This run uses the ASAP7 PDK with modified .lib files. The gates' delay, capacitance and power values were changed, so the results differ from those of the original ASAP7. The other PDK files (.lef, .gds, wire RC) are unchanged.

===== src/rtl/icw_init_sequencer.sv =====
// icw_init_sequencer: 8259A ICW1..ICW4 init sequence decode,
// init field registers, role/pin resolution and OCW strobes.
module icw_init_sequencer #(
    parameter int CASCADE_LINES = 8,
    parameter int ID_WIDTH      = 3,
    parameter bit DEFAULT_UPM   = 1'b0
) (
    input  logic                     clock,
    input  logic                     reset,
    input  logic                     write_strobe,
    input  logic                     address_a0,
    input  logic [7:0]               internal_data_bus,
    input  logic                     sp_en_n_in,
    input  logic                     drive_data_bus,
    output logic                     init_done,
    output logic                     level_or_edge_config,
    output logic                     call_address_interval_4,
    output logic                     single_mode,
    output logic [10:0]              vector_address,
    output logic [CASCADE_LINES-1:0] cascade_config,
    output logic [ID_WIDTH-1:0]      cascade_id,
    output logic                     special_fully_nest_config,
    output logic                     buffered_mode_config,
    output logic                     buffered_master_or_slave_config,
    output logic                     auto_eoi_config,
    output logic                     u8086_or_mcs80_config,
    output logic                     slave_mode,
    output logic                     en_n_out,
    output logic                     en_oe,
    output logic                     write_ocw1,
    output logic                     write_ocw2,
    output logic                     write_ocw3
);

    typedef enum logic [2:0] {
        IDLE,
        WAIT_ICW2,
        WAIT_ICW3,
        WAIT_ICW4,
        READY
    } state_t;

    state_t state;
    state_t state_next;

    logic ic4;
    logic is_icw1;
    logic is_ocw2;
    logic is_ocw3;
    logic load_icw2;
    logic load_icw3;
    logic load_icw4;
    logic upm_default;
    logic ocw1_next;
    logic ocw2_next;
    logic ocw3_next;

    assign is_icw1 = !address_a0 && internal_data_bus[4];
    assign is_ocw2 = !address_a0 &&
                     (internal_data_bus[4:3] == 2'b00);
    assign is_ocw3 = !address_a0 &&
                     (internal_data_bus[4:3] == 2'b01);

    always_ff @(posedge clock) begin
        if (reset) begin
            state <= IDLE;
        end else begin
            state <= state_next;
        end
    end

    always_comb begin
        state_next = state;
        if (write_strobe) begin
            unique case (1'b1)
                is_icw1: state_next = WAIT_ICW2;
                load_icw2: begin
                    if (!single_mode) begin
                        state_next = WAIT_ICW3;
                    end else if (ic4) begin
                        state_next = WAIT_ICW4;
                    end else begin
                        state_next = READY;
                    end
                end
                load_icw3: state_next = ic4 ? WAIT_ICW4 : READY;
                load_icw4: state_next = READY;
                default: ;
            endcase
        end
    end

    // ICW1 always wins, so it masks every per-state load and strobe
    always_comb begin
        load_icw2 = 1'b0;
        load_icw3 = 1'b0;
        load_icw4 = 1'b0;
        ocw1_next = 1'b0;
        ocw2_next = 1'b0;
        ocw3_next = 1'b0;
        if (write_strobe && !is_icw1) begin
            unique case (state)
                WAIT_ICW2: load_icw2 = address_a0;
                WAIT_ICW3: load_icw3 = address_a0;
                WAIT_ICW4: load_icw4 = address_a0;
                READY: begin
                    ocw1_next = address_a0;
                    ocw2_next = is_ocw2;
                    ocw3_next = is_ocw3;
                end
                default: ;
            endcase
        end
    end

    assign upm_default = !ic4 &&
                         (load_icw3 || (load_icw2 && single_mode));
    assign init_done = (state == READY);

    always_ff @(posedge clock) begin
        if (reset) begin
            level_or_edge_config            <= 1'b0;
            call_address_interval_4         <= 1'b0;
            single_mode                     <= 1'b0;
            ic4                             <= 1'b0;
            vector_address                  <= '0;
            cascade_config                  <= '0;
            cascade_id                      <= '0;
            special_fully_nest_config       <= 1'b0;
            buffered_mode_config            <= 1'b0;
            buffered_master_or_slave_config <= 1'b0;
            auto_eoi_config                 <= 1'b0;
            u8086_or_mcs80_config           <= 1'b0;
        end else if (write_strobe && is_icw1) begin
            level_or_edge_config            <= internal_data_bus[3];
            call_address_interval_4         <= internal_data_bus[2];
            single_mode                     <= internal_data_bus[1];
            ic4                             <= internal_data_bus[0];
            vector_address[2:0]             <= internal_data_bus[7:5];
            cascade_config                  <= '0;
            cascade_id                      <= '0;
            special_fully_nest_config       <= 1'b0;
            buffered_mode_config            <= 1'b0;
            buffered_master_or_slave_config <= 1'b0;
            auto_eoi_config                 <= 1'b0;
            u8086_or_mcs80_config           <= 1'b0;
        end else begin
            if (load_icw2) begin
                vector_address[10:3] <= internal_data_bus;
            end
            if (load_icw3) begin
                cascade_config <= internal_data_bus[CASCADE_LINES-1:0];
                cascade_id     <= internal_data_bus[ID_WIDTH-1:0];
            end
            if (load_icw4) begin
                special_fully_nest_config       <= internal_data_bus[4];
                buffered_mode_config            <= internal_data_bus[3];
                buffered_master_or_slave_config <= internal_data_bus[2];
                auto_eoi_config                 <= internal_data_bus[1];
                u8086_or_mcs80_config           <= internal_data_bus[0];
            end
            if (upm_default) begin
                u8086_or_mcs80_config <= DEFAULT_UPM;
            end
        end
    end

    always_ff @(posedge clock) begin
        if (reset) begin
            write_ocw1 <= 1'b0;
            write_ocw2 <= 1'b0;
            write_ocw3 <= 1'b0;
        end else begin
            write_ocw1 <= ocw1_next;
            write_ocw2 <= ocw2_next;
            write_ocw3 <= ocw3_next;
        end
    end

    // buffered mode: role from ICW4, pin becomes the buffer enable
    always_comb begin
        if (single_mode) begin
            slave_mode = 1'b0;
        end else if (buffered_mode_config) begin
            slave_mode = ~buffered_master_or_slave_config;
        end else begin
            slave_mode = ~sp_en_n_in;
        end
    end

    assign en_oe    = buffered_mode_config;
    assign en_n_out = buffered_mode_config ? ~drive_data_bus : 1'b1;

endmodule


===== config.mk =====
export PLATFORM = asap7
export DESIGN_NAME = icw_init_sequencer
export DESIGN_NICKNAME = d
export VERILOG_FILES = /design/src/rtl/icw_init_sequencer.sv
export SDC_FILE = /design/constraint.sdc
export NUM_CORES = 1
export LEC_CHECK = 0
export ABC_AREA = 1
export BUFFER_PORTS_ARGS = -buffer_cell BUFx4_ASAP7_75t_R
export CORE_ASPECT_RATIO = 1.25
export CORE_UTILIZATION = 40
export CORNER = WC
export DETAILED_ROUTE_END_ITERATION = 6
export SLEW_MARGIN = 20
export SYNTH_ARGS = -nofsm -noshare
export SYNTH_HDL_FRONTEND = slang
export SYNTH_SLANG_ARGS = --single-unit
export WC_NLDM_LIB_FILES = /design/modified/asap7sc7p5t_AO_RVT_SS_nldm_211120.lib /design/modified/asap7sc7p5t_INVBUF_RVT_SS_nldm_220122.lib /design/modified/asap7sc7p5t_OA_RVT_SS_nldm_211120.lib /design/modified/asap7sc7p5t_SIMPLE_RVT_SS_nldm_211120.lib /design/modified/asap7sc7p5t_SEQ_RVT_SS_nldm_220123.lib

===== constraint.sdc =====
# times in ps, capacitances in fF
create_clock -name clock -period 390 [get_ports clock]
set_input_delay 39 -clock clock [delete_from_list [all_inputs] [get_ports clock]]
set_output_delay 39 -clock clock [all_outputs]
set_load 1 [all_outputs]

===== asap7_excerpts/config.mk =====
# From asap7/config.mk (excerpt)
# The design's config.mk overrides what is set with ?=.
export DONT_USE_CELLS          = *x1p*_ASAP7* *xp*_ASAP7*
export DONT_USE_CELLS          += SDF* ICG*
export MIN_ROUTING_LAYER       ?= M2
export MIN_CLK_ROUTING_LAYER   ?= M4
export MAX_ROUTING_LAYER       ?= M7

===== asap7_excerpts/tech.lef =====
# From asap7/lef/asap7_tech_1x_201209.lef (excerpt)
LAYER M1
  TYPE ROUTING ;
  DIRECTION VERTICAL ;
  PITCH 0.036 ;
  WIDTH 0.018 ;
END M1
LAYER M2
  TYPE ROUTING ;
  DIRECTION HORIZONTAL ;
  WIDTH 0.018 ;
  PITCH 0.045 0.036 ;
END M2
LAYER M3
  TYPE ROUTING ;
  DIRECTION VERTICAL ;
  PITCH 0.036 ;
  WIDTH 0.018 ;
END M3
LAYER M4
  TYPE ROUTING ;
  DIRECTION HORIZONTAL ;
  PITCH 0.048 ;
  WIDTH 0.024 ;
END M4
LAYER M5
  TYPE ROUTING ;
  DIRECTION VERTICAL ;
  PITCH 0.048 ;
  WIDTH 0.024 ;
END M5
LAYER M6
  TYPE ROUTING ;
  DIRECTION HORIZONTAL ;
  PITCH 0.064 ;
  WIDTH 0.032 ;
END M6
LAYER M7
  TYPE ROUTING ;
  DIRECTION VERTICAL ;
  PITCH 0.064 ;
  WIDTH 0.032 ;
  TYPE ROUTING ;
  DIRECTION VERTICAL ;
END M7
# From asap7/lef/asap7sc7p5t_28_R_1x_220121a.lef (excerpt)
SITE asap7sc7p5t
  CLASS CORE ;
  SIZE 0.054 BY 0.270 ;
END asap7sc7p5t

===== asap7_excerpts/setRC.tcl =====
# From asap7/setRC.tcl (excerpt)
# kohm/um and fF/um, for estimates until the routed wires are extracted.
set_layer_rc -layer M2 -resistance 4.62311E-02 -capacitance 1.84542E-01
set_layer_rc -layer M3 -resistance 3.63251E-02 -capacitance 1.53955E-01
set_layer_rc -layer M4 -resistance 2.03083E-02 -capacitance 1.89434E-01
set_layer_rc -layer M5 -resistance 1.93005E-02 -capacitance 1.71593E-01
set_layer_rc -layer M6 -resistance 1.18619E-02 -capacitance 1.76146E-01
set_layer_rc -layer M7 -resistance 1.25311E-02 -capacitance 1.47030E-01
set_wire_rc -signal -resistance 3.23151E-02 -capacitance 1.73323E-01
set_wire_rc -clock -resistance 5.13971E-02 -capacitance 1.44549E-01

===== asap7_excerpts/modified/cells.lib =====
/* modified .lib (not the original values) */
/* An excerpt, not the whole library; the values are the modified ones that the flow read. Cells:
   for some kinds of gate, the type with the most total area after synthesis (run 1). Some cells of
   the worst setup path after layout (run 1) are included. Some of that path's arcs have their delay
   table, with only the index points near the path's slews and loads. Where several tables fit an
   arc's edges, the slowest sets its delay; tables that set no delay on this path are left out.
   Further tables are examples, with their first few index points only. Units and nominal
   conditions, the same in each file, are given once. Everything else is left out. */
/* /design/modified/asap7sc7p5t_AO_RVT_SS_nldm_211120.lib (modified) */
library (asap7sc7p5t_AO_RVT_SS_nldm_211120) {
  delay_model : table_lookup;
  capacitive_load_unit (1,ff);
  leakage_power_unit : "1pW";
  time_unit : "1ps";
  voltage_unit : "1V";
  input_threshold_pct_fall : 50;
  input_threshold_pct_rise : 50;
  nom_voltage : 0.63;
  output_threshold_pct_fall : 50;
  output_threshold_pct_rise : 50;
  slew_lower_threshold_pct_fall : 10;
  slew_lower_threshold_pct_rise : 10;
  slew_upper_threshold_pct_fall : 90;
  slew_upper_threshold_pct_rise : 90;
  lu_table_template (delay_template_7x7_x1) {
    variable_1 : input_net_transition;
    variable_2 : total_output_net_capacitance;
  }
  power_lut_template (power_template_7x7_x1) {
    variable_1 : input_transition_time;
    variable_2 : total_output_net_capacitance;
  }
  cell (AO21x1_ASAP7_75t_R) {
    area : 0.08748;
    leakage_power () {
      value : 2345.49;
    }
    pin (Y) {
      direction : output;
      function : "(A1 * A2) + (B)";
      timing () {
        related_pin : "A1";
        timing_sense : positive_unate;
        timing_type : combinational;
        cell_rise (delay_template_7x7_x1) {
          index_1 ("5, 10");
          index_2 ("0.72, 1.44, 2.88");
          values ( \
            "24.7757, 30.0478, 39.7611", \
            "26.0436, 31.3188, 41.0306" \
          );
        }
      }
      internal_power () {
        related_pin : "B";
        when : "(!A1 * !A2)";
        rise_power (power_template_7x7_x1) {
          index_1 ("5, 10");
          index_2 ("0.72, 1.44");
          values ( \
            "0.0809161, 0.0835705", \
            "0.0785722, 0.0813293" \
          );
        }
      }
    }
    pin (A1) {
      direction : input;
      capacitance : 0.39617;
    }
    pin (A2) {
      direction : input;
      capacitance : 0.406754;
    }
    pin (B) {
      direction : input;
      capacitance : 0.407439;
    }
  }
}
/* /design/modified/asap7sc7p5t_INVBUF_RVT_SS_nldm_220122.lib (modified) */
library (asap7sc7p5t_INVBUF_RVT_SS_nldm_211120) {
  lu_table_template (delay_template_7x7_x1) {
    variable_1 : input_net_transition;
    variable_2 : total_output_net_capacitance;
  }
  cell (BUFx2_ASAP7_75t_R) {
    area : 0.0729;
    leakage_power () {
      value : 4846.76;
    }
    pin (Y) {
      direction : output;
      function : "A";
    }
    pin (A) {
      direction : input;
      capacitance : 0.390005;
    }
  }
  cell (BUFx4_ASAP7_75t_R) {
    area : 0.10206;
    pin (Y) {
      direction : output;
      function : "A";
      timing () {
        related_pin : "A";
        timing_sense : positive_unate;
        timing_type : combinational;
        cell_fall (delay_template_7x7_x1) {
          index_1 ("10, 20, 40");
          index_2 ("2.88, 5.76, 11.52");
          values ( \
            "30.5985, 34.7053, 41.3465", \
            "33.1879, 37.3021, 43.9561", \
            "38.7132, 42.7839, 49.4361" \
          );
        }
      }
    }
    pin (A) {
      direction : input;
      capacitance : 0.393766;
    }
  }
  cell (INVx1_ASAP7_75t_R) {
    area : 0.04374;
    leakage_power () {
      value : 1584.03;
    }
    pin (Y) {
      direction : output;
      function : "!A";
      timing () {
        related_pin : "A";
        timing_sense : negative_unate;
        timing_type : combinational;
        cell_rise (delay_template_7x7_x1) {
          index_1 ("5, 10, 20");
          index_2 ("0.72, 1.44");
          values ( \
            "11.1284, 16.3781", \
            "13.1102, 18.3961", \
            "17.0352, 22.4323" \
          );
        }
      }
    }
    pin (A) {
      direction : input;
      capacitance : 0.607704;
    }
  }
}
/* /design/modified/asap7sc7p5t_OA_RVT_SS_nldm_211120.lib (modified) */
library (asap7sc7p5t_OA_RVT_SS_nldm_211120) {
  lu_table_template (delay_template_7x7_x1) {
    variable_1 : input_net_transition;
    variable_2 : total_output_net_capacitance;
  }
  cell (OA211x2_ASAP7_75t_R) {
    area : 0.11664;
    pin (Y) {
      direction : output;
      function : "(A1 * B * C) + (A2 * B * C)";
      timing () {
        related_pin : "C";
        timing_sense : positive_unate;
        timing_type : combinational;
        when : "(A1 * A2 * B)";
        cell_fall (delay_template_7x7_x1) {
          index_1 ("40, 80, 160");
          index_2 ("1.44, 2.88, 5.76");
          values ( \
            "73.7697, 80.5896, 91.3267", \
            "90.1819, 96.9158, 107.657", \
            "118.993, 126.259, 137.411" \
          );
        }
      }
    }
    pin (A1) {
      direction : input;
      capacitance : 0.398216;
    }
    pin (A2) {
      direction : input;
      capacitance : 0.423635;
    }
    pin (B) {
      direction : input;
      capacitance : 0.321149;
    }
    pin (C) {
      direction : input;
      capacitance : 0.330137;
    }
  }
  cell (OA21x2_ASAP7_75t_R) {
    area : 0.10206;
    leakage_power () {
      value : 5290.84;
    }
    pin (Y) {
      direction : output;
      function : "(A1 * B) + (A2 * B)";
    }
    pin (A1) {
      direction : input;
      capacitance : 0.451444;
    }
    pin (A2) {
      direction : input;
      capacitance : 0.477773;
    }
    pin (B) {
      direction : input;
      capacitance : 0.467815;
    }
  }
}
/* /design/modified/asap7sc7p5t_SIMPLE_RVT_SS_nldm_211120.lib (modified) */
library (asap7sc7p5t_SIMPLE_RVT_SS_nldm_211120) {
  lu_table_template (delay_template_7x7_x1) {
    variable_1 : input_net_transition;
    variable_2 : total_output_net_capacitance;
  }
  power_lut_template (power_template_7x7_x1) {
    variable_1 : input_transition_time;
    variable_2 : total_output_net_capacitance;
  }
  cell (AND3x1_ASAP7_75t_R) {
    area : 0.08748;
    leakage_power () {
      value : 2201.39;
    }
    pin (Y) {
      direction : output;
      function : "(A * B * C)";
      timing () {
        related_pin : "A";
        timing_sense : positive_unate;
        timing_type : combinational;
        cell_rise (delay_template_7x7_x1) {
          index_1 ("5, 10");
          index_2 ("0.72, 1.44, 2.88");
          values ( \
            "22.6541, 26.7752, 33.9247", \
            "23.5092, 27.606, 34.776" \
          );
        }
      }
    }
    pin (A) {
      direction : input;
      capacitance : 0.482828;
    }
    pin (B) {
      direction : input;
      capacitance : 0.449797;
    }
    pin (C) {
      direction : input;
      capacitance : 0.449102;
    }
  }
  cell (NAND2x1_ASAP7_75t_R) {
    area : 0.08748;
    leakage_power () {
      value : 1458.46;
    }
    pin (Y) {
      direction : output;
      function : "(!A) + (!B)";
      timing () {
        related_pin : "A";
        timing_sense : negative_unate;
        timing_type : combinational;
        cell_rise (delay_template_7x7_x1) {
          index_1 ("5, 10, 20");
          index_2 ("0.72, 1.44, 2.88");
          values ( \
            "14.1904, 18.69, 27.4996", \
            "15.7491, 20.2874, 29.1335", \
            "19.1029, 23.6136, 32.46" \
          );
        }
      }
    }
    pin (A) {
      direction : input;
      capacitance : 0.906401;
    }
    pin (B) {
      direction : input;
      capacitance : 0.905955;
    }
  }
  cell (NOR2x1_ASAP7_75t_R) {
    area : 0.08748;
    leakage_power () {
      value : 3516.58;
    }
    pin (Y) {
      direction : output;
      function : "(!A * !B)";
      timing () {
        related_pin : "A";
        timing_sense : negative_unate;
        timing_type : combinational;
        cell_rise (delay_template_7x7_x1) {
          index_1 ("5, 10, 20");
          index_2 ("0.72, 1.44, 2.88");
          values ( \
            "13.5264, 18.037, 26.9597", \
            "15.1095, 19.6536, 28.613", \
            "17.8501, 22.4281, 31.4421" \
          );
        }
      }
    }
    pin (A) {
      direction : input;
      capacitance : 0.968411;
    }
    pin (B) {
      direction : input;
      capacitance : 0.984324;
    }
  }
  cell (OR3x1_ASAP7_75t_R) {
    area : 0.08748;
    leakage_power () {
      value : 2379.45;
    }
    pin (Y) {
      direction : output;
      function : "(A) + (B) + (C)";
      timing () {
        related_pin : "A";
        timing_sense : positive_unate;
        timing_type : combinational;
        cell_rise (delay_template_7x7_x1) {
          index_1 ("5, 10, 20");
          index_2 ("0.72, 1.44, 2.88");
          values ( \
            "12.898, 16.1656, 22.4268", \
            "14.0673, 17.3509, 23.6417", \
            "16.3992, 19.6654, 25.8846" \
          );
        }
      }
      internal_power () {
        related_pin : "C";
        rise_power (power_template_7x7_x1) {
          index_1 ("5, 10");
          index_2 ("0.72, 1.44");
          values ( \
            "0.0732356, 0.0758624", \
            "0.0717718, 0.0743994" \
          );
        }
      }
    }
    pin (A) {
      direction : input;
      capacitance : 0.472294;
    }
    pin (B) {
      direction : input;
      capacitance : 0.439377;
    }
    pin (C) {
      direction : input;
      capacitance : 0.439825;
    }
  }
}
/* /design/modified/asap7sc7p5t_SEQ_RVT_SS_nldm_220123.lib (modified) */
library (asap7sc7p5t_SEQ_RVT_SS_nldm_220123) {
  lu_table_template (delay_template_7x7) {
    variable_1 : input_net_transition;
    variable_2 : total_output_net_capacitance;
  }
  power_lut_template (passive_power_template_7x1) {
    variable_1 : input_transition_time;
  }
  cell (DFFHQNx1_ASAP7_75t_R) {
    area : 0.2916;
    leakage_power () {
      value : 7240.95;
    }
    pin (QN) {
      direction : output;
      function : "IQN";
      timing () {
        related_pin : "CLK";
        timing_sense : non_unate;
        timing_type : rising_edge;
        cell_fall (delay_template_7x7) {
          index_1 ("20, 40");
          index_2 ("2.88, 5.76");
          values ( \
            "70.8627, 84.9616", \
            "75.9173, 90.0188" \
          );
        }
      }
    }
    pin (CLK) {
      direction : input;
      capacitance : 0.379642;
      internal_power () {
        when : "(!D * !QN)";
        fall_power (passive_power_template_7x1) {
          index_1 ("5, 10, 20");
          values ( \
            "0.550588, 0.548023, 0.543024" \
          );
        }
      }
    }
    pin (D) {
      direction : input;
      capacitance : 0.446017;
    }
    ff (IQN,IQNN) {
      clocked_on : "CLK";
      next_state : "!D";
    }
  }
}

# results with the modified .lib
**Yosys cells after proc, flatten, opt, wreduce, memory -nomap -nowiden**

Cells that the tools add are included.

- Register bits after elaboration: 37
- Output and inout bits: 37
- Logic and storage cells: 58

- Eq/ne operators: 5
- Muxes and demuxes: 12
- Bitwise logic cells: 6
- Reduce and logical (&&, ||, !) cells: 18

Operator list:

| kind | count |
|---|---|
| case mux 3 bit (4 select lines) | 1 |
| two-way mux 1 bit | 9 |
| logical AND 1 bit | 7 |
| == test 3 x 2 -> 1 bit (second input constant) | 2 |
| two-way mux 3 bit | 2 |
| inverter 1 bit | 6 |
| OR reduction 3 bit | 2 |
| AND reduction 2 bit | 2 |
| nonzero test 4 bit | 1 |
| == test 3 x 1 -> 1 bit (second input constant) | 1 |
| == test 3 bit (second input constant) | 1 |
| logical NOT 1 bit | 3 |
| == test 2 x 1 -> 1 bit (second input constant) | 1 |
| logical NOT 2 bit | 1 |
| OR reduction 2 bit | 1 |
| logical OR 1 bit | 1 |

**Depth between registers and ports, before layout**

Gate-level depths: netlist (run 1).

- Depth in word-level cells: 9
- Depth in mapped cells: 8
- Gate-level depth less buffers: 7

**Worst setup path before layout (run 1)**

No wires, ideal clock.

- Kind: flip-flop to flip-flop
- Start: register state[0]
- End: register state[0]
- Setup time: 19.9 ps
- Arrival: 221.4 ps
- Path slack: 148.6 ps
- Cell stages (with the launch flop): 8
- Path buffers: 0
- Period minus slack after synthesis: 241.4 ps
- Path through: DFFHQNx1 -> INVx1 -> AND2x2 -> AND2x2 -> AND3x1 -> NOR2x1 -> AOI21x1 -> AND2x2

- Longest elaborated chain between the ends: 5
- Elaborated cells on any way between the ends: 12

Ends and longest elaborated chain:

| element | RTL line | source |
|---|---|---|
| start, declared | 43 | `state_t state;` |
| start signal, assigned | 68 | `state <= state_next;` |
| == test 3 x 1 -> 1 bit / == test 3 x 2 -> 1 bit (equally long branches) | 102 | `unique case (state)` |
| two-way mux 1 bit | 102 |  |
| two-way mux 1 bit | 101 | `if (write_strobe && !is_icw1) begin` |
| nonzero test 4 bit (no source line) | - |  |
| AND reduction 2 bit (no source line) | - |  |

Parallel ways exist; a longest one is shown, timed or not.
A chain may end at the register's enable or synchronous reset.

**Final worst setup path (run 1)**

- Start: register single_mode
- End: output slave_mode

- Longest elaborated chain between the ends: 1

Ends and longest elaborated chain:

| element | RTL line | source |
|---|---|---|
| start, declared | 18 | `output logic single_mode,` |
| start signal, assigned | 137 | `single_mode <= internal_data_bus[1];` |
| two-way mux 1 bit | 182 | `if (single_mode) begin` |
| end, declared | 27 | `output logic slave_mode,` |

Every way passes these cells.

**The excerpt's cells in the synthesized netlist (run 1)**

Cells by type:

| cell | count | area (sq um) |
|---|---|---|
| DFFHQNx1 | 34 | 9.914 |
| OR3x1 | 24 | 2.100 |
| AO21x1 | 20 | 1.750 |
| INVx1 | 40 | 1.750 |
| OA21x2 | 14 | 1.429 |
| AND3x1 | 13 | 1.137 |
| BUFx2 | 10 | 0.729 |
| NAND2x1 | 6 | 0.525 |
| NOR2x1 | 3 | 0.262 |
| OA211x2 | 1 | 0.117 |
| other types (12) | 41 | 4.622 |
| all cells | 206 | 24.334 |

**Cell delays on the worst setup path of the routed design (run 1)**

Extracted parasitics: loads include the wires, and delays are computed at the effective capacitance, not at the whole load.

- Kind: flip-flop to output port
- Clock arrival at the launching flip-flop: 51.5 ps

Arcs:

| cell | timing arc | edge in and out | wire delay to the input (ps) | slew at the input (ps) | fanout | load capacitance (fF) | cell delay (ps) | arrival at the output (ps) |
|---|---|---|---|---|---|---|---|---|
| DFFHQNx1 | CLK to QN | rise to fall | 0.0 | 33.0 | 3 | 3.60 | 77.5 | 129.0 |
| OA211x2 | C to Y | fall to fall | 0.4 | 46.7 | 1 | 0.43 | 71.7 | 201.2 |
| BUFx4 | A to Y | fall to fall | 0.0 | 21.0 | 1 | 1.16 | 31.0 | 232.2 |

- Arrival: 232.3 ps
- Data required time: 351.0 ps
- Path slack: 118.7 ps

# results with the modified .lib
==> impl_metrics.json, run 1 <==
{
  "slew_headroom_pct": 69.07,
  "drc_errors": 0,
  "startpoint_type": "register",
  "pre_cts_slack_ps": 116.2,
  "power_density_nw_per_um2": 5360,
  "cts_hold_buffers": 0,
  "final_nets": 266,
  "gp_congestion": 0.5241,
  "ys_warn_count": 1,
  "wl_m2_microns": 196,
  "timing.rr.start": "state[0]",
  "synth_xor_area_share_pct": 0,
  "synth_seq_area_share_pct": 40.74,
  "cts_sinks": 34,
  "syn_to_final_growth_pct": 27.08,
  "clockBufferDepth": 2,
  "fin_crit_sh_pct": 69.57,
  "ys_ff_latch": 34,
  "p_leak_uw": 1.009,
  "syn_nets": 220,
  "clk_pin_slew_ps": 33,
  "clkPwrFrac_pct": 25.2,
  "insertion_delay_ps": 52,
  "antenna_cells": 0,
  "multi_input_comb_area_sq_um": 11.15,
  "cts_tree": "built",
  "wl_per_cell_microns": 1.558,
  "grt_pass1_wl_microns": 809,
  "hold_violations": 0,
  "cts_inserted_buffers": 5,
  "portBuffers": 50,
  "peakVddDrop_mv": 1.196,
  "fill_cells": 349,
  "synthDistinctLibCells": 22,
  "dieHeight_microns": 10.72,
  "postSynthAreaPerCell_sq_um": 0.1181,
  "drive_gt1_share_pct": 36.36,
  "synth_compound_area_share_pct": 21.69,
  "h-tree-depth": 2,
  "swShare_pct": 20.70,
  "synth_comb_area_leader": "simple AND/OR/NAND/NOR gates",
  "fmax_ghz": 3.686,
  "setup_ws_ps": 118.7,
  "seq_area_sq_um": 9.914,
  "rsz0062_at_grt": "false",
  "synth-simple-area-share_pct": 24.15,
  "vias_per_cell": 5.823,
  "wl_m4_microns": 41,
  "yosys.area_share.adder_pct": 0,
  "critical_path_class": "reg -> out",
  "power_frac_seq_pct": 62.1,
  "setup_tns_ps": 0,
  "num_vias": 1846,
  "die_w_microns": 8.976,
  "crit_path_end": "slave_mode",
  "status": "finished clean",
  "setup_viol_count_final": 0,
  "dp_hpwl_microns": 380,
  "r2r-end": "state[0]",
  "syn-cell-area_sq_um": 24.33,
  "cp.required_ps": 351,
  "dr_wl_m3_microns": 229,
  "drt_iter0_markers": 35,
  "first_global_vias": 1760,
  "p_int_uw": 130.4,
  "antenna_left": 0,
  "postCtsSetupBuffers": 0,
  "crit_path_end_kind": "output pin",
  "track_usage_pct": 6.738,
  "firstDrtPassIters": 3,
  "period_needed_ps": 271.3,
  "tightest_slew_ps": 98.97,
  "worstSetupStartpoint": "single_mode",
  "final_common_cell": "BUFx4",
  "hold-worst-slack_ps": 3.446,
  "rrSetupSlack_ps": 130,
  "switching_power_uw": 34.30,
  "finClkSkew_ps": 4.012,
  "pin_count": 51,
  "dieArea_sq_um": 96.22,
  "most-common-layout-cells": "BUFx4 (50), INVx1 (40), DFFHQNx1 (34)",
  "synth_cells": 206,
  "rr_worst_depth": 7,
  "finalWirelength_microns": 494,
  "crit_arrival_ps": 232,
  "grt_max_degree": 17,
  "start_util_pct": 40.75,
  "rows": 32,
  "clockRootBuffer": "BUFx2",
  "combPwrFrac_pct": 12.7,
  "fin_util_pct": 51.78,
  "crit_fanout": 3,
  "slew_violations": 0,
  "hp-class": "in -> reg",
  "overflow": 0,
  "cts_resized": 0,
  "core_area_sq_um": 59.72,
  "cap_violations": 0
}
==> cell type report <==
cell class	count	area share (%)
multi-input cells	114	36.07
flip-flops and latches	34	32.06
repair buffers	53	17.35
inverters	44	6.506
well taps	64	6.035
clock buffers	7	1.792
clock inverters	1	0.1886
==> layer usage <==
metal	GRT usage, %	share of wire, %	vias up
M5	3.036	5.3	0
M3	12.51	46	88
M1	-	-	753
M2	14.68	40	970
M4	2.989	8.3	35
M7	0	0	-
M6	0	0	0
==> Yosys cell counts <==
master | instances | area, sq um
AOI211x1 | 2 | 0.3499
AOI21x1 | 13 | 1.516
NAND2x2 | 3 | 0.4374
OR2x2 | 1 | 0.08748
DFFHQNx1 | 34 | 9.914
AND2x2 | 7 | 0.6124
AND3x1 | 13 | 1.137
AND3x4 | 1 | 0.2041
NOR2x1 | 3 | 0.2624
BUFx3 | 1 | 0.08748
AND4x1 | 5 | 0.5103
OA21x2 | 14 | 1.429
NAND2x1 | 6 | 0.5249
INVx1 | 40 | 1.750
BUFx6f | 3 | 0.4374
OR3x1 | 24 | 2.100
OAI21x1 | 1 | 0.1166
AO21x1 | 20 | 1.750
INVx4 | 1 | 0.08748
OA211x2 | 1 | 0.1166
BUFx2 | 10 | 0.7290
INVx2 | 3 | 0.1750
==> state kept, by name (all words and copies together) (netlist names) <==
register,flops
state,3
call_address_interval_4,1
vector_address,11
buffered_mode_config,1
write_ocw1,1
cascade_config,8
u8086_or_mcs80_config,1
single_mode,1
special_fully_nest_config,1
auto_eoi_config,1
buffered_master_or_slave_config,1
level_or_edge_config,1
ic4,1
write_ocw2,1
write_ocw3,1
==> kinds of logic after synthesis <==
group	after synthesis
flip-flops	34
AO/OA/AOI/OAI	51
buffers and inverters	58
AND/OR/NAND/NOR	63
==> per-stage QoR <==
step / cell area [sq um] / total power, uW / std cells
3_5_place_dp: 30.31 / 127.8 / 309
4_1_cts: 30.92 / 166.6 / 317
6_report: 30.92 / 165.8 / 317
3_3_place_gp: 30.31 / 127.9 / 309
5_1_grt: 30.92 / 170.3 / 317
2_1_floorplan: 24.33 / 120.5 / 206
==> worst min path at each step <==
| stage | cells past startpoint | startpoint | end |
|---|---|---|---|
| detailed placement | 2 | reset | state[2] |
| floorplan | 1 | reset | state[1] |
| finish | 2 | reset | state[2] |
| CTS | 2 | reset | state[2] |
| global placement | 2 | reset | state[1] |
| global route | 2 | reset | state[2] |
==> power by group through the flow <==
stage	clock network, uW	registers (uW)	logic (uW)
3_3_place_gp	0	107	21.2
5_1_grt	45.2	103	22.2
2_1_floorplan	0	107	14.0
3_5_place_dp	0	107	21.2
4_1_cts	42.5	103	21.3
6_report	41.8	103	21.1
==> critical path: stages, from the launching register on <==
cell      delay (ps)
DFFHQNx1          78
OA211x2           72
BUFx4             31
(Power assumes the default switching activity.)
==> inputs of run 2 (changes only) <==
==> constraint.sdc (replaced) <==
# times in ps, capacitances in fF
create_clock -name clock -period 250 [get_ports clock]
set_input_delay 25 -clock clock [delete_from_list [all_inputs] [get_ports clock]]
set_output_delay 25 -clock clock [all_outputs]
set_load 1 [all_outputs]
# results with the modified .lib
==> run 2 against run 1 <==
Core utilization up 1.8 points. Flip-flop and latch count unchanged. First-iteration DRC count increased by 71%.
==> impl_metrics.json, run 2 (same netlist as run 1, synthesis figures left out) <==
{
  "status": "finished clean",
  "finClkSkew_ps": 5.008,
  "slew_violations": 0,
  "track_usage_pct": 6.810,
  "syn_to_final_growth_pct": 31.46,
  "top_regs": "vector_address: 11 flops, cascade_config: 8 flops, state: 3 flops",
  "vias_per_cell": 5.568,
  "drive_gt1_share_pct": 39.25,
  "clockRootBuffer": "BUFx2",
  "hp-class": "in -> reg",
  "start_util_pct": 40.75,
  "setup_tns_ps": 0,
  "cp.depth": 3,
  "cp.required_ps": 225,
  "rrSetupSlack_ps": 22,
  "wl_m2_microns": 189,
  "timing.rr.start": "state[0]",
  "dieArea_sq_um": 96.22,
  "gp_congestion": 0.5082,
  "drc_errors": 0,
  "finalWirelength_microns": 501,
  "swShare_pct": 21.19,
  "power_frac_seq_pct": 61.4,
  "clk_pin_slew_ps": 34,
  "tightest_slew_ps": 87.49,
  "slew_headroom_pct": 72.66,
  "power_density_nw_per_um2": 8139,
  "die_w_microns": 8.976,
  "hold-worst-slack_ps": 5.492,
  "first_global_vias": 1817,
  "rr_worst_depth": 6,
  "antenna_left": 0,
  "antenna_cells": 0,
  "largest_reg_flops": 11,
  "combPwrFrac_pct": 13.6,
  "firstDrtPassIters": 2,
  "cts_inserted_buffers": 5,
  "fin_crit_sh_pct": 96.61,
  "worstSetupStartpoint": "buffered_mode_config",
  "grt_pass1_wl_microns": 813,
  "core_area_sq_um": 59.72,
  "top_register": "vector_address",
  "drt_iter0_markers": 60,
  "path_buf_inv": 1,
  "overflow": 0,
  "fmax_ghz": 4.140,
  "h-tree-depth": 2,
  "crit_path_end_kind": "output pin",
  "portBuffers": 50,
  "crit_arrival_ps": 217,
  "clockBufferDepth": 2,
  "grt_max_degree": 17,
  "dp_hpwl_microns": 399.7,
  "slowest_delay_ps": 71,
  "cap_violations": 0,
  "final_common_cell": "BUFx4",
  "num_vias": 1832,
  "peakVddDrop_mv": 1.913,
  "cpMaxStageDelayCell": "DFFHQNx1",
  "p_int_uw": 204.1,
  "startpoint_type": "register",
  "rsz0062_at_grt": "true",
  "clkPwrFrac_pct": 25.0,
  "final_cell_area_sq_um": 31.99,
  "pin_count": 51,
  "crit_family": "flip-flops",
  "place_area_sq_um": 30.92,
  "setup_viol_count_final": 0,
  "wl_m4_microns": 40,
  "cts_tree": "built",
  "p_leak_uw": 1.074,
  "period_needed_ps": 241.5,
  "rows": 32,
  "final_nets": 278,
  "switching_power_uw": 55.18,
  "cts_sinks": 34,
  "insertion_delay_ps": 52,
  "dieHeight_microns": 10.72,
  "crit_fanout": 4,
  "critical_path_class": "reg -> out",
  "wl_per_cell_microns": 1.523,
  "hold_violations": 0,
  "crit_path_end": "slave_mode",
  "cp_cell_sequence": "NAND2x1, OA211x2, BUFx6f",
  "dr_wl_m3_microns": 244,
  "r2r-end": "cascade_config[0]",
  "most-common-layout-cells": "BUFx4 (49), INVx1 (40), DFFHQNx1 (34)"
}
run 2: repair_timing:
action,CTS,global route
setup endpoints to repair,1,1
gates cloned,0,0
setup buffers,2,1
hold buffers,2,0
gates resized for setup,1,1
endpoints found under the hold margin,3,0
pin swaps,2,2
run 2: power groups by stage:
stage | clock [uW] | combinational, uW | sequential [uW]
after floorplan | 0 | 21.6 | 166
after detailed placement | 0 | 34.5 | 166
after CTS | 66.7 | 35.6 | 160
after global placement | 0 | 34.6 | 166
final | 65.1 | 35.4 | 160
after global routing | 70.0 | 37.4 | 160
run 2: per-stage QoR:
step	setup WS (ps)	std cells	total power, uW	util [%]
finish	8.464	329	260.3	53.56
global route	0.6418	329	267.1	53.56
CTS	2.450	328	262.2	53.37
detailed placement	1.271	316	200.5	51.78
global placement	2.646	316	200.7	51.78
floorplan	8.636	206	187.7	-
run 2: per-layer routing:
layer  up-vias  share of wire, %  track usage [%]
M7           -                 0                0
M6           0                 0                0
M5           0               5.2            2.809
M4          33               8.0            2.945
M3          86                49            13.81
M2         936                38            13.72
M1         777                 -                -
run 2: worst min-delay path by stage:
stage / from / end / cells past startpoint
floorplan: reset / state[1] / 1
global placement: reset / state[1] / 2
detailed placement: reset / state[1] / 2
CTS: reset / state[1] / 3
global route: address_a0 / write_ocw1 / 2
finish: reset / state[1] / 3
run 2: tightest hold or removal path, cell delays in order:
cell	delay, ps
BUFx2	14
BUFx4	25
AOI21x1	11
run 2: area by class of cell:
cell class | count | area (sq um)
inverters | 44 | 2.012
clock inverters | 2 | 0.1312
multi-input cells | 114 | 11.15
clock buffers | 6 | 0.4811
well taps | 64 | 1.866
fillers | 358 | 27.73
repair buffers | 65 | 6.430
flip-flops and latches | 34 | 9.914
==> inputs of run 3 (changes only) <==
--- a/config.mk
+++ b/config.mk
@@ -5,11 +5,11 @@
 export SDC_FILE = /design/constraint.sdc
 export NUM_CORES = 1
 export LEC_CHECK = 0
-export ABC_AREA = 1
 export BUFFER_PORTS_ARGS = -buffer_cell BUFx4_ASAP7_75t_R
 export CORE_ASPECT_RATIO = 1.25
 export CORE_UTILIZATION = 40
 export CORNER = WC
+export CTS_CLUSTER_SIZE = 25
 export DETAILED_ROUTE_END_ITERATION = 6
 export SLEW_MARGIN = 20
 export SYNTH_ARGS = -nofsm -noshare
==> constraint.sdc (replaced) <==
# times in ps, capacitances in fF
create_clock -name clock -period 276 [get_ports clock]
set_input_delay 27.6 -clock clock [delete_from_list [all_inputs] [get_ports clock]]
set_output_delay 27.6 -clock clock [all_outputs]
set_load 1 [all_outputs]
# results with the modified .lib
==> run 3 against run 2 <==
Global-route usage is 1.4 points lower. Clock-buffer cell count is 1 higher. Area after synthesis up 3.6%. First-iteration DRC count decreased by 68%. Die area increased by 2.8%. Final area fell by 10%. Total power is 14% lower. Via count fell by 12%. Non-clock buffer count fell by 8. Critical path type is now reg -> reg. Critical path depth grew 2. Largest cell class is now sequential cells. Clock skew fell by 1.5 ps. Flip-flop and latch count unchanged.
==> impl_metrics.json, run 3 <==
{
  "drt_iter0_markers": 19,
  "overflow": 0,
  "cts_inserted_buffers": 5,
  "startpoint_type": "register",
  "rsz0062_at_grt": "false",
  "die_w_microns": 9.100,
  "h-tree-depth": 2,
  "peakVddDrop_mv": 1.757,
  "cap_violations": 0,
  "timing.rr.start": "state[0]",
  "dieArea_sq_um": 98.96,
  "slew_violations": 0,
  "synth_area_leaders": "DFFHQNx1 (39%), OA211x2 (13%), NAND2x1 (11%)",
  "p_int_uw": 181.1,
  "finalWirelength_microns": 416,
  "final_cell_area_sq_um": 28.75,
  "most-common-layout-cells": "BUFx4 (50), INVx1 (37), DFFHQNx1 (34)",
  "cpMaxStageDelayCell": "DFFHQNx1",
  "tightest_slew_ps": 89.50,
  "switching_power_uw": 43.00,
  "cp_cell_sequence": "INVx1, OR4x1, BUFx3, AO21x1, AOI221x1",
  "cts_resized": 0,
  "fin_crit_sh_pct": 92.68,
  "status": "finished clean",
  "final_common_cell": "BUFx4",
  "power_density_nw_per_um2": 7830,
  "first_global_vias": 1537,
  "vias_per_cell": 5.601,
  "hold-worst-slack_ps": 11.81,
  "insertion_delay_ps": 50,
  "num_vias": 1613,
  "setup_viol_count_final": 0,
  "synth_seq_area_share_pct": 39.33,
  "core_area_sq_um": 61.12,
  "grt_max_degree": 20,
  "synthDistinctLibCells": 23,
  "clockRootBuffer": "BUFx2",
  "pin_count": 51,
  "p_leak_uw": 0.9966,
  "wl_per_cell_microns": 1.444,
  "cts_sinks": 34,
  "synth-async-reset-ratio_pct": 0,
  "syn-cell-area_sq_um": 25.21,
  "dieHeight_microns": 10.88,
  "synth_largest_area_cell": "DFFHQNx1",
  "crit_arrival_ps": 290,
  "postSynthAreaPerCell_sq_um": 0.1236,
  "syn_nets": 218,
  "gp_congestion": 0.4992,
  "finClkSkew_ps": 3.546,
  "ys_warn_count": 1,
  "slowest_delay_ps": 79,
  "place_area_sq_um": 28.10,
  "drc_errors": 0,
  "power.total_uw": 225.1,
  "antenna_cells": 0,
  "combPwrFrac_pct": 11.3,
  "synth_cells": 204,
  "start_util_pct": 41.25,
  "antenna_left": 0,
  "top_regs": "vector_address: 11 flops, cascade_config: 8 flops, state: 3 flops",
  "rows": 32,
  "swShare_pct": 19.10,
  "crit_family": "flip-flops",
  "yosysMostFrequentCell": "INVx1",
  "largest_reg_flops": 11,
  "firstDrtPassIters": 4,
  "slew_headroom_pct": 72.03,
  "yosys_most_used_dff": "DFFHQNx1",
  "hp-class": "in -> reg",
  "crit_fanout": 19,
  "crit_path_end_kind": "register",
  "period_needed_ps": 255.8,
  "grt_pass1_wl_microns": 680,
  "hold_violations": 0,
  "critical_path_class": "reg -> reg",
  "drive_gt1_share_pct": 43.75,
  "cts_tree": "built",
  "path_buf_inv": 2,
  "holdPathStages": 3,
  "worstHoldEndpoint": "state[1]",
  "clkPwrFrac_pct": 23.4,
  "dp_hpwl_microns": 309.3,
  "fmax_ghz": 3.910,
  "setup_tns_ps": 0,
  "power_frac_seq_pct": 65.2,
  "ys_ff_latch": 34,
  "rr_worst_depth": 5,
  "clk_pin_slew_ps": 30,
  "portBuffers": 50,
  "rrSetupSlack_ps": 20,
  "clockBufferDepth": 2,
  "final_nets": 238,
  "netlist.area_leader.share_pct": 39.33,
  "top_register": "vector_address",
  "ys_top_cells_by_count": "INVx1 (37), DFFHQNx1 (34), NAND2x1 (32), OA211x2 (28), BUFx2 (26)",
  "cp.required_ps": 310,
  "syn_to_final_growth_pct": 14.05,
  "track_usage_pct": 5.429,
  "hold_start": "reset",
  "r2r-end": "state[2]"
}
run 3: cells by family after synthesis:
group                  share of synthesized area, %
AO/OA/AOI/OAI                                 17.12
AND/OR/NAND/NOR                               18.74
buffers and inverters                         24.81
flip-flops                                    39.33
run 3: timing repair:
action / CTS / global route
endpoints found under the setup margin: 0 / 0
hold buffers: 1 / 1
setup buffers: 0 / 0
hold endpoints to repair: 2 / 1
run 3: layout make-up:
class / count / area [sq um]
repair buffers: 57 / 5.686
flip-flops and latches: 34 / 9.914
multi-input cells: 87 / 9.040
fillers: 331 / 32.37
inverters: 39 / 1.735
well taps: 64 / 1.866
clock buffers: 7 / 0.5103
run 3: per-layer routing:
layer  routed length, microns  GRT usage (%)  vias to the layer above
M7                          0              0                        -
M6                          0              0                        0
M5                         22          2.548                        0
M4                         45          3.067                       30
M3                        193          10.31                      100
M2                        154          10.82                      825
M1                          -              -                      658
run 3: power by group through the flow:
stage / clock [uW] / combinational (uW) / sequential (uW)
after floorplan: 0 / 18.4 / 151
after global placement: 0 / 25.3 / 152
after detailed placement: 0 / 25.3 / 152
after CTS: 53.7 / 25.6 / 147
after global routing: 57.5 / 26.9 / 147
final: 52.8 / 25.5 / 147
run 3: how the worst max path moves through the flow:
stage / end / from / cells after the start
global route: state[2] / state[0] / 5
global placement: state[1] / state[1] / 5
CTS: slave_mode / buffered_mode_config / 3
finish: state[2] / state[0] / 5
floorplan: vector_address[7] / state[1] / 7
detailed placement: state[1] / state[1] / 5
run 3: through the flow:
stage | setup slack (ps) | utilization (%) | cells
after floorplan | 11.09 | - | 204
after global placement | 21.80 | 45.97 | 279
after detailed placement | 21.54 | 45.97 | 279
after CTS | 18.63 | 46.92 | 287
after global routing | 11.29 | 47.04 | 288
final | 20.21 | 47.04 | 288
run 3: tightest hold or removal path: cells and delay by family:
kind / cells / cell delay [ps]
AOI/OAI and AO/OA: 1 / 11
buffers and inverters: 2 / 39
